## config.mk

```make
export PLATFORM = ihp-sg13g2
export DESIGN_NAME = cacheline_burst_adaptor
export DESIGN_NICKNAME = d
export VERILOG_FILES = /design/src/rtl/cacheline_burst_adaptor.sv
export SDC_FILE = /design/constraint.sdc
export NUM_CORES = 1
export LEC_CHECK = 0
export BUFFER_PORTS_ARGS = -buffer_cell sg13g2_buf_2
export CAP_MARGIN = 20
export CORE_ASPECT_RATIO = 0.75
export CORE_MARGIN = 20
export CORE_UTILIZATION = 45
export CTS_BUF_LIST = sg13g2_buf_16
export DETAILED_ROUTE_END_ITERATION = 10
export GPL_TIMING_DRIVEN = 0
export PLACE_DENSITY = 0.7
export REMOVE_ABC_BUFFERS = 1
export SKIP_CTS_REPAIR_TIMING = 1
export SLEW_MARGIN = 10
export SYNTH_ARGS = -nofsm -noshare
export SYNTH_HDL_FRONTEND = slang
export SYNTH_SLANG_ARGS = --single-unit
export TNS_END_PERCENT = 20
```

## constraint.sdc

```tcl
create_clock -name clk -period 1.6 [get_ports clk]
set_clock_uncertainty 0.15 [all_clocks]
set_input_delay 0.16 -clock clk [delete_from_list [all_inputs] [get_ports clk]]
set_output_delay 0.16 -clock clk [all_outputs]
set_load 0.03 [all_outputs]
```

## src/rtl/cacheline_burst_adaptor.sv

```systemverilog
// cacheline_burst_adaptor: turns line-wide cache reads/writes into 4-beat pmem bursts.
// Optional watchdog (sticky err on a stalled burst) enabled by CACHELINE_BURST_ADAPTOR_WATCHDOG_EN.
module cacheline_burst_adaptor #(
  parameter int LINE_WIDTH  = 256,
  parameter int BURST_WIDTH = 64,
  parameter int ADDR_WIDTH  = 32,
  parameter int TIMEOUT     = 1024
) (
  input  logic                   clk,
  input  logic                   rst,
  input  logic                   line_read,
  input  logic                   line_write,
  input  logic [ADDR_WIDTH-1:0]  line_addr,
  input  logic [LINE_WIDTH-1:0]  line_wdata,
  output logic [LINE_WIDTH-1:0]  line_rdata,
  output logic                   line_resp,
  output logic                   pmem_read,
  output logic                   pmem_write,
  output logic [ADDR_WIDTH-1:0]  pmem_addr,
  output logic [BURST_WIDTH-1:0] pmem_wdata,
  input  logic [BURST_WIDTH-1:0] pmem_rdata,
  input  logic                   pmem_resp,
  output logic                   err
);
  localparam int BEATS = LINE_WIDTH / BURST_WIDTH;
  localparam int CW    = $clog2(BEATS);
  typedef enum logic [1:0] {IDLE, READ, WRITE, DONE} state_t;
  state_t state;
  logic [CW-1:0] cnt;
  logic [LINE_WIDTH-1:0] lbuf;
  logic last;
  assign last = pmem_resp && cnt == CW'(BEATS - 1);
  assign pmem_wdata = lbuf[cnt*BURST_WIDTH +: BURST_WIDTH];
`ifdef CACHELINE_BURST_ADAPTOR_WATCHDOG_EN
  localparam int WW = $clog2(TIMEOUT + 1);
  logic [WW-1:0] wd;
  logic timeout;
  assign timeout = !pmem_resp && wd == WW'(TIMEOUT - 1);
`else
  assign err = 1'b0;
`endif
  // lbuf holds the write line, and doubles as the read assembly buffer so line_rdata only changes at DONE
  always_ff @(posedge clk or negedge rst) begin
    if (!rst) begin
      state      <= IDLE;
      cnt        <= '0;
      lbuf       <= '0;
      line_rdata <= '0;
      line_resp  <= 1'b0;
      pmem_read  <= 1'b0;
      pmem_write <= 1'b0;
      pmem_addr  <= '0;
`ifdef CACHELINE_BURST_ADAPTOR_WATCHDOG_EN
      wd         <= '0;
      err        <= 1'b0;
`endif
    end else begin
      line_resp <= 1'b0;
      case (state)
        IDLE: if (line_read || line_write) begin
          state      <= line_read ? READ : WRITE;
          pmem_read  <= line_read;
          pmem_write <= !line_read;
          pmem_addr  <= line_addr & ~ADDR_WIDTH'(LINE_WIDTH/8 - 1);
          lbuf       <= line_wdata;
          cnt        <= '0;
`ifdef CACHELINE_BURST_ADAPTOR_WATCHDOG_EN
          wd         <= '0;
`endif
        end
        READ, WRITE: begin
`ifdef CACHELINE_BURST_ADAPTOR_WATCHDOG_EN
          wd <= pmem_resp ? '0 : wd + 1'b1;
          if (timeout) begin
            state      <= IDLE;
            err        <= 1'b1;
            pmem_read  <= 1'b0;
            pmem_write <= 1'b0;
          end else
`endif
          if (pmem_resp) begin
            cnt <= cnt + 1'b1;
            if (state == READ) lbuf[cnt*BURST_WIDTH +: BURST_WIDTH] <= pmem_rdata;
            if (last) begin
              state      <= DONE;
              line_resp  <= 1'b1;
              pmem_read  <= 1'b0;
              pmem_write <= 1'b0;
              if (state == READ) line_rdata <= {pmem_rdata, lbuf[LINE_WIDTH-BURST_WIDTH-1:0]};
            end
          end
        end
        default: state <= IDLE;
      endcase
    end
  end
endmodule

```

# [Yosys cells after proc, flatten, opt, wreduce, memory -nomap -nowiden]
# Index checks and enable logic that the tools add are counted.
[classes] addsub=2 n_eq_ne=7 n_shift=3 mux=22 n_reduce_logical=12
[op_table] operator="256-bit two-way mux" count=3
[op_table] operator="256-bit case mux with 2 select lines" count=1
[op_table] operator="256-bit bitwise mux" count=1
[op_table] operator="64-bit by 34-bit variable shift with 256-bit output (first input constant)" count=1
[op_table] operator="256-bit by 9-bit variable part select with 64-bit output" count=1
[op_table] operator="64-bit by 34-bit variable part select with 256-bit output" count=1
[op_table] operator="8-bit negation with 34-bit output" count=1
[op_table] operator="2-bit two-way mux" count=6
[op_table] operator="4-bit AND reduction" count=3
[op_table] operator="2-bit != test (second input constant)" count=4
[op_table] operator="2-bit case mux with 2 select lines" count=2
[op_table] operator="1-bit two-way mux" count=7
[op_table] operator="3-bit AND reduction" count=2
[op_table] operator="2-bit == test (second input constant)" count=2
[op_table] operator="1-bit case mux with 2 select lines" count=2
[op_table] operator="2-bit by 1-bit adder with 2-bit output (second input constant)" count=1
[op_table] operator="2-bit by 1-bit == test with 1-bit output (second input constant)" count=1
[op_table] operator="2-bit logical NOT" count=1
[op_table] operator="2-bit AND reduction" count=1
[op_table] operator="2-bit nonzero test" count=1
[op_table] operator="2-bit OR reduction" count=1
[op_table] operator="1-bit logical AND" count=1
[op_table] operator="1-bit logical NOT" count=1
[op_table] operator="1-bit logical OR" count=1
[totals] reg_bits=546 in_bits=357 out_inout_bits=356 elab_cells=54

# [Longest topological paths before layout]
# Gate-level depths: netlist of run 1.
[depth] ltp_word=6 mapped_depth=8 ltp_nobuf=4

# [Worst setup path after synthesis of run 1]
# OpenSTA, ideal clock, no wires.
[synth_path] kind="register to output" startpoint="reg cnt[1]" endpoint="out pmem_wdata[13]" arrival_ps=997 required_time_ps=1290 setup_slack_ps=293 stages_incl_launch_ff=5 n_path_buf=3 path_cell_list="dfrbpq_1 buf_8 buf_2 buf_2 mux4_1"
[synth_via] elab_chain_cells=1
[synth_rtl] element="from (decl)" line="29" source="logic [CW-1:0] cnt;"
[synth_rtl] element="from (signal assigned)" line="82" source="cnt <= cnt + 1'b1;"
[synth_rtl] element="256-bit by 9-bit variable part select with 64-bit output" line="33" source="assign pmem_wdata = lbuf[cnt*BURST_WIDTH +: BURST_WIDTH];"
[synth_rtl] element="to (decl)" line="20" source="output logic [BURST_WIDTH-1:0] pmem_wdata,"
# Every way passes these cells.

# [Worst setup path after layout of run 1]
[layout_path] startpoint="reg cnt[0]" endpoint="reg lbuf[215]"
[layout_via] elab_chain_cells=6 elab_cells_between_ends=7 cone_classes="add/sub: 1; shift: 2; mux: 4"
[layout_rtl] element="8-bit negation with 34-bit output *" line="83" source="if (state == READ) lbuf[cnt*BURST_WIDTH +: BURST_WIDTH] <= pmem_rdata;"
[layout_rtl] element="64-bit by 34-bit variable part select with 256-bit output or 64-bit by 34-bit variable shift with 256-bit output (tied branches)" line="83"
[layout_rtl] element="256-bit bitwise mux *" line="83"
[layout_rtl] element="256-bit two-way mux *" line="83"
[layout_rtl] element="256-bit two-way mux *" line="81" source="if (pmem_resp) begin"
[layout_rtl] element="256-bit case mux with 2 select lines *" line="59" source="case (state)"
[layout_rtl] element="to (signal assigned)" line="65" source="lbuf <= line_wdata;"
[layout_rtl] element="to (signal, indexed assignment)" line="83"
[layout_rtl] element="to (decl)" line="30" source="logic [LINE_WIDTH-1:0] lbuf;"
# Every way passes the cells marked *; elsewhere a longest branch is shown, timed or not. The select of a mux whose other input is x is not followed.
# A chain may end at the register's enable or synchronous reset.

==> reports/qor.yml, run 1 <==
synthesis:
  syn_inst: 2208
  ys_top_cells_by_area: "dfrbpq_1, mux2_1, mux4_1"
  synthSimpleGateAreaFrac_pct: 6.79
  synthMuxAreaShare_pct: 20.5
  seq_area_frac_synth_pct: 55.3
  synth-main-ff-cell: "dfrbpq_1"
  avgSynthCellArea_sq_um: 21.9
  synth-compound-area-share_pct: 7.98
  synth_most_common_cell: "dfrbpq_1"
  synth.ff_latch_count: 546
  synth_comb_area_leader: "multiplexers"
  synth.distinct_cells: 28
  syn_area_sq_um: 48300
  yosysWarnings: 1
  synth_xor_area_share_pct: 0.0300
  netlist.area_leader.share_pct: 55.3
  yosys-top-cells-count: "dfrbpq_1, mux2_1, o21ai_1, nand2_1"
  yosysTopAreaCell: "dfrbpq_1"
floorplan:
  tap-cell-count: 0
  dieArea_sq_um: 136000
  rows: 74
  die-height_um: 324
  start_util_pct: 45.7
  die_x_um: 418
  core_sq_um: 106000
  ios: 713
sta:
  slew_viol_final: 0
  period_minus_slack_ps: 2010
  fin_crit_sh_pct: 125
  tightest_slew_ps: 386
  finalSetupViolCount: 496
  slew_headroom_pct: 84.6
  setup_slack_ps: -408
  max_freq_ghz: 0.498
  holdWs_ps: 54.0
  drv_fanout: 1
  grt_setup_unrepaired: "yes"
  final_hold_viol_count: 0
clock_network:
  clk_path_buf_depth: 3
  cts_tree: "done"
  cts_root_buf: "buf_16"
  h-tree-depth: 4
  cts_buffers: 86
  clk_latency_ps: 330
  cts_sinks: 546
  clk_pin_slew_worst_paths_ps: 30
setup_path:
  worst_path_dominant_cell_family: "buffers and inverters"
  crit_chain: "buf_8, buf_16, buf_16, buf_16, buf_16, nand3_1, nor3_2, buf_8, buf_16, nand2b_2, buf_8, buf_1, mux2_1"
  worstSetupPathType: "reg -> reg"
  crit_path_max_fanout: 4
  crit_path_max_incr_delay_ps: 210
  critPathBufInv: 9
  required_ps: 1660
  arrival_ps: 2060
  slowest_stage: "dfrbpq_2"
  critPathMostFrequentCell: "buf_16"
  cp-end-kind: "flip-flop"
  crit_path_start_kind: "flip-flop"
routing:
  routed_wl_um: 155000
  drt_iter0_markers: 2109
  drc: 0
  vias: 24100
  post_drt_wl_per_cell_um: 43.8
  first_pass_iters: 5
  vias_per_cell: 6.81
  postRouteAntennaNets: 0
power_and_ir_drop:
  ir_worst_vdd_mv: 29.4
  p_leak_nw: 3130
  power_density_nw_per_um2: 1100
status:
  violations: "max-fanout violations, negative setup slack"
  status: "finished with violations"
grt:
  grt_use_total_pct: 12.8
  grt_antenna_before_repair: 0
  grt_pass1_vias: 21900
  overflow: 0
  grt_pass1_wl_um: 193000
  grt_max_degree: 17
layout:
  fill_cells: 4502
  area_delta_synth_final_pct: 40.9
  nets: 3888
  stdcell_count: 3542
  drive_gt1_share_pct: 28.9
placement:
  dp_hpwl_um: 111000
  globalplace.congestion: 0.601
  dpl.cell_count: 3029
  io_buffers: 701
run:
  drv_cap: 0
hold_path:
  hp-class: "in -> reg"
==> flip-flops by register name, indices dropped and copies added (netlist names) <==
name	cells
pmem_addr	27
state	2
line_resp	1
pmem_read	1
pmem_write	1
lbuf	256
line_rdata	256
cnt	2
==> cell families (layout without fill, tap and decap cells) <==
logic type	count (synthesis)	count (layout)
DFF	546	546
muxes	476	476
and+or+nand+nor	413	413
AOI/OAI and AO/OA	399	399
buffers and inverters	372	1700
other	1	7
xor gates and xnor gates	1	1
==> worst min-delay path, stage by stage <==
cell and delay, ps:
buf_2 90, nand3_1 80, buf_1 100, nor2_1 60
==> where the power goes <==
group | total [mW] | internal [mW] | switching (mW)
clock | 13.4 | 8.89 | 4.49
combinational | 32.1 | 14.6 | 17.5
sequential | 29.8 | 27.1 | 2.72
total | 75.2 | 50.6 | 24.7
==> metrics by stage <==
step	setup TNS (ps)	power, mW	setup slack (ps)	instance area [sq um]	util [%]
after floorplan	-4561070	43.3	-10770	44600	-
after global placement	-	48.9	-19980	50900	48.2
after detailed placement	-962850	55.6	-2700	53500	50.6
after CTS	-962680	69.0	-2730	58000	54.8
after global routing	-137300	77.7	-482	68100	64.4
final	-90700	75.2	-408	68100	64.4
==> path summary, 6_finish.rpt <==
check	depth (start not counted)	from	end	slack [ps]
hold / removal	4	pmem_resp	line_resp	50
max in group asynchronous	6	rst	lbuf[66]	10
hold reg to reg	2	lbuf[33]	lbuf[33]	160
setup reg to reg	13	cnt[0]	lbuf[215]	-410
setup / recovery	13	cnt[0]	lbuf[215]	-410
min in group asynchronous	3	rst	line_rdata[1]	410
==> routing by layer <==
metal | routed length, um | GRT usage, % | vias up | part of all wire [%]
Metal5 | 97 | 0 | - | 0.063
Metal4 | 11100 | 0.556 | 11 | 7.2
Metal3 | 61700 | 19.5 | 1281 | 40
Metal2 | 82200 | 32.7 | 12000 | 53
Metal1 | - | - | 10800 | -
==> layout by cell type, fill, tap and decap left out <==
cell type      count
tielo              6
and3_1             1
a21oi_1            4
xnor2_1            1
buf_16           158
nor2b_2            1
dlygate4sd3_1    351
nand2b_2           3
or2_1              1
nand3b_1           1
o21ai_1          263
inv_1            133
a221oi_1           1
nand2_1          262
antennanp          1
nor2b_1            3
nor3_2             3
nand2b_1         130
and2_2             1
a22oi_1          131
dfrbpq_2           4
buf_4             48
nand3_1            1
nor2_1             4
buf_8             75
buf_1            208
mux4_1            64
buf_2            727
nor2_2             2
dfrbpq_1         542
mux2_1           412
==> layout make-up <==
type | instances | area, sq um | area share [%]
inverters | 133 | 724 | 1.06
clock buffers | 98 | 4450 | 6.53
diodes | 1 | 5.44 | 0.00799
multi-input cells | 1289 | 17100 | 25.1
flip-flops and latches | 546 | 26800 | 39.3
tie cells | 6 | 43.5 | 0.0639
repair buffers | 1469 | 19000 | 27.9
(Power assumes the default switching activity.)
==> run 2, diff against run 1 <==
BUFFER_PORTS_ARGS = -buffer_cell sg13g2_buf_1   (was -buffer_cell sg13g2_buf_2)
==> reports/qor.yml, run 2 (synthesis results as in run 1) <==
status:
  status: "finished with violations"
  violations: "max-fanout violations, negative setup slack"
sta:
  period_minus_slack_ps: 2060
  fin_tns_setup_ps: -115760
  finalSetupViolCount: 597
  grt_setup_unrepaired: "yes"
  setup_slack_ps: -456
  slew_viol_final: 0
  final_hold_viol_count: 0
  max_freq_ghz: 0.486
  tightest_slew_ps: 337
  drv_fanout: 1
  fin_crit_sh_pct: 129
  holdWs_ps: 161
  slew_headroom_pct: 86.6
grt:
  grt_max_degree: 17
  grt_pass1_wl_um: 192000
  grt_use_total_pct: 12.7
  overflow: 0
  grt_antenna_before_repair: 1
  grt_pass1_vias: 22100
run:
  drv_cap: 0
placement:
  globalplace.congestion: 0.602
  dp_slack_ps: -2850
  dpl.cell_count: 3022
  placed_area_sq_um: 52200
  io_buffers: 701
  dp_hpwl_um: 109000
routing:
  drc: 0
  routed_wl_um: 152000
  wl_metal2_um: 79800
  first_pass_iters: 5
  top_layer_used: "Metal5"
  postRouteAntennaNets: 0
  post_drt_wl_per_cell_um: 43.0
  drt_iter0_markers: 1892
  vias_per_cell: 6.73
  route.metal3.wl_um: 60700
  vias: 23800
  metal4_length_um: 11800
clock_network:
  cts_root_buf: "buf_16"
  clk_pin_slew_worst_paths_ps: 30
  cts_sinks: 546
  cts_tree: "done"
  clk_path_buf_depth: 3
  cts_buffers: 86
  h-tree-depth: 4
  clk_latency_ps: 330
setup_path:
  r2r_start: "cnt[0]"
  worstSetupPathType: "reg -> reg"
  crit_path_max_fanout: 8
  arrival_ps: 2110
  rrSetupSlack_ps: -460
  required_ps: 1650
  rr_worst_depth: 14
  crit_path_start_kind: "flip-flop"
  r2r-end: "lbuf[247]"
  cp-end-kind: "flip-flop"
floorplan:
  die-height_um: 324
  ios: 713
  start_util_pct: 45.7
  die_x_um: 418
  rows: 74
  tap-cell-count: 0
  core_sq_um: 106000
  dieArea_sq_um: 136000
layout:
  post-route-util_pct: 62.9
  area_delta_synth_final_pct: 37.7
  nets: 3886
  stdcell_count: 3540
  final_area_sq_um: 66600
  drive_gt1_share_pct: 9.04
  layout_common_cells: "buf_1, dfrbpq_1, mux2_1, dlygate4sd3_1, o21ai_1"
  final_common_cell: "buf_1"
  reg_top3: "lbuf x256, line_rdata x256, pmem_addr x27"
hold_path:
  min_to: "lbuf[168]"
  hp-class: "reg -> reg"
  hold_depth: 2
  holdCritStartpoint: "lbuf[168]"
power_and_ir_drop:
  power_density_nw_per_um2: 1110
  ir_worst_vdd_mv: 47.6
  total_power_mw: 73.9
  p_leak_nw: 3180
run 2: changes by cell type in the layout (fill, tap and decap cells not counted), sizes merged:
cell | previous run | this run
buf | 1216 | 1213
dlygate4sd3 | 351 | 352
run 2: cell type report:
type / count / area [sq um]
antenna: 1 / 5.44
clock buffer: 98 / 4450
fill: 4562 / 39200
inverter: 133 / 724
multi-input combinational: 1289 / 17100
sequential: 546 / 26800
tie: 6 / 43.5
timing repair buffer: 1467 / 17500
run 2: metal layers:
metal / GRT usage, % / vias up
Metal1: - / 10800
Metal3: 19.3 / 1278
Metal4: 1.03 / 12
Metal2: 31.9 / 11800
Metal5: 0 / -
run 2: power breakdown:
group / total, mW / internal [mW] / switching (mW)
combinational: 30.9 / 13.6 / 17.2
sequential: 29.7 / 27.1 / 2.61
clock: 13.4 / 8.89 / 4.48
total: 73.9 / 49.5 / 24.3
run 2: worst max path at each step:
stage                        start        end  slack, ps  cells past startpoint
final                       cnt[0]  lbuf[247]       -460                     14
after global routing        cnt[1]  lbuf[247]       -560                     12
after CTS                   cnt[1]  lbuf[247]      -2900                     12
after detailed placement    cnt[1]  lbuf[247]      -2850                     12
after global placement    state[1]   lbuf[63]     -19860                      3
after floorplan           state[1]  lbuf[191]     -10770                      3
run 2: worst max-delay path: stages, from the launching register on:
cell and delay (ps):
dfrbpq_2 200, buf_8 90, buf_16 70, buf_16 60
buf_16 60, buf_16 60, nand3_1 150, nor3_2 230
buf_8 150, buf_16 70, nand2b_2 140, buf_8 140
buf_16 90, buf_16 80, mux2_1 170
==> run 3, diff against run 2 <==
==> constraint.sdc (replaced) <==
create_clock -name clk -period 2.43 [get_ports clk]
set_clock_uncertainty 0.15 [all_clocks]
set_input_delay 0.1215 -clock clk [delete_from_list [all_inputs] [get_ports clk]]
set_output_delay 0.1215 -clock clk [all_outputs]
set_load 0.03 [all_outputs]
==> reports/qor.yml, run 3 (synthesis results as in run 1) <==
setup_path:
  crit_chain: "buf_2, xnor2_1, buf_4, buf_1, buf_1, buf_1, buf_1, nand2b_1, o21ai_1, dlygate4sd3_1, a22oi_1"
  crit_path_start_kind: "flip-flop"
  crit_path_max_fanout: 8
  crit_path_max_incr_delay_ps: 400
  slowest_stage: "dlygate4sd3_1"
  arrival_ps: 2400
  worst_path_dominant_cell_family: "buffers and inverters"
  critPathMostFrequentCell: "buf_1"
  cp-end-kind: "flip-flop"
  worstSetupPathType: "reg -> reg"
  critPathBufInv: 7
  required_ps: 2460
clock_network:
  cts_buffers: 86
  cts_root_buf: "buf_16"
  clk_pin_slew_worst_paths_ps: 30
  cts_tree: "done"
  cts_sinks: 546
  clk_path_buf_depth: 3
  h-tree-depth: 4
  clk_latency_ps: 340
power_and_ir_drop:
  pwr-share-seq_pct: 42.4
  p_leak_nw: 3260
  power_density_nw_per_um2: 725
  ir_worst_vdd_mv: 31.5
  total_power_mw: 46.0
  switching_share_pct: 33.6
  internal-power_mw: 30.6
  switchingPower_mw: 15.4
  p_clk_share_pct: 19.0
  comb_power_share_pct: 38.6
floorplan:
  rows: 74
  ios: 713
  start_util_pct: 45.7
  die-height_um: 324
  die_x_um: 418
  tap-cell-count: 0
  core_sq_um: 106000
  dieArea_sq_um: 136000
grt:
  grt_antenna_before_repair: 1
  grt_use_total_pct: 12.7
  grt_pass1_vias: 22100
  grt_max_degree: 17
  grt_pass1_wl_um: 192000
  overflow: 0
sta:
  drv_fanout: 1
  period_minus_slack_ps: 2360
  final_hold_viol_count: 0
  max_freq_ghz: 0.423
  slew_viol_final: 0
  tightest_slew_ps: 494
  slew_headroom_pct: 80.3
  finalSetupViolCount: 0
  fin_crit_sh_pct: 97.3
placement:
  dp_hpwl_um: 109000
  globalplace.congestion: 0.602
  io_buffers: 701
  dpl.cell_count: 3022
status:
  violations: "max-fanout violations"
  status: "finished with violations"
layout:
  nets: 3841
  stdcell_count: 3495
  final_common_cell: "buf_1"
  area_delta_synth_final_pct: 31.3
  reg_top3: "lbuf x256, line_rdata x256, pmem_addr x27"
  drive_gt1_share_pct: 6.38
  layout_common_cells: "buf_1, dfrbpq_1, mux2_1, dlygate4sd3_1, o21ai_1"
routing:
  vias: 23400
  drc: 0
  routed_wl_um: 148000
  postRouteAntennaNets: 0
  vias_per_cell: 6.70
  first_pass_iters: 5
  drt_iter0_markers: 1906
  post_drt_wl_per_cell_um: 42.3
run:
  drv_cap: 0
hold_path:
  hp-class: "reg -> reg"
[run 3: layer usage]
layer | routed length [um] | global-route usage [%] | vias to the layer above | part of all wire [%]
Metal5 | 60 | 0 | - | 0.041
Metal4 | 10700 | 1.03 | 9 | 7.3
Metal1 | - | - | 10700 | -
Metal2 | 77100 | 31.9 | 11600 | 52
Metal3 | 59800 | 19.3 | 1188 | 41
[run 3: worst reg2reg max path, stage delays in order, from the launching register on]
cell and delay (ps):
dfrbpq_1 180, buf_2 130, xnor2_1 110, buf_4 160
buf_1 220, buf_1 220, buf_1 210, buf_1 200
nand2b_1 100, o21ai_1 50, dlygate4sd3_1 400, a22oi_1 80
[run 3: power by group through the flow]
stage / Sequential, mW / Clock, mW / Combinational (mW)
after global placement: 20.7 / 0 / 15.2
final: 19.5 / 8.76 / 17.8
after CTS: 19.4 / 8.74 / 16.4
after floorplan: 20.9 / 0 / 8.32
after detailed placement: 19.5 / 0 / 16.4
after global routing: 19.8 / 9.07 / 18.9
[run 3: path summary, 6_finish.rpt]
kind	start	endpoint	slack, ps	cells after the start
max	state[1]	lbuf[170]	70	11
min	lbuf[3]	lbuf[3]	160	2
max reg2reg	state[1]	lbuf[170]	70	11
min reg2reg	lbuf[3]	lbuf[3]	160	2
max in group asynchronous	rst	line_rdata[124]	770	7
min in group asynchronous	rst	line_rdata[76]	320	3
[run 3: final cells by class]
cell class / count / area, sq um
fillers: 4852 / 42400
diodes: 1 / 5.44
tie cells: 6 / 43.5
inverters: 133 / 724
multi-input cells: 1289 / 17100
clock buffers: 98 / 4450
repair buffers: 1422 / 14400
flip-flops and latches: 546 / 26800
[run 3: metrics by stage]
stage | util (%) | setup slack [ps] | TNS, ps | instance area (sq um) | hold slack [ps]
6_report | 60.0 | 65.5 | 0 | 63400 | 157
5_1_grt | 60.0 | -54.0 | -258 | 63400 | 128
4_1_cts | 53.5 | -2070 | -522670 | 56600 | -247
3_5_place_dp | 49.3 | -2020 | -503430 | 52200 | 145
3_3_place_gp | 47.0 | -19030 | - | 49700 | 134
2_1_floorplan | - | -9940 | -4075170 | 44600 | 53.1
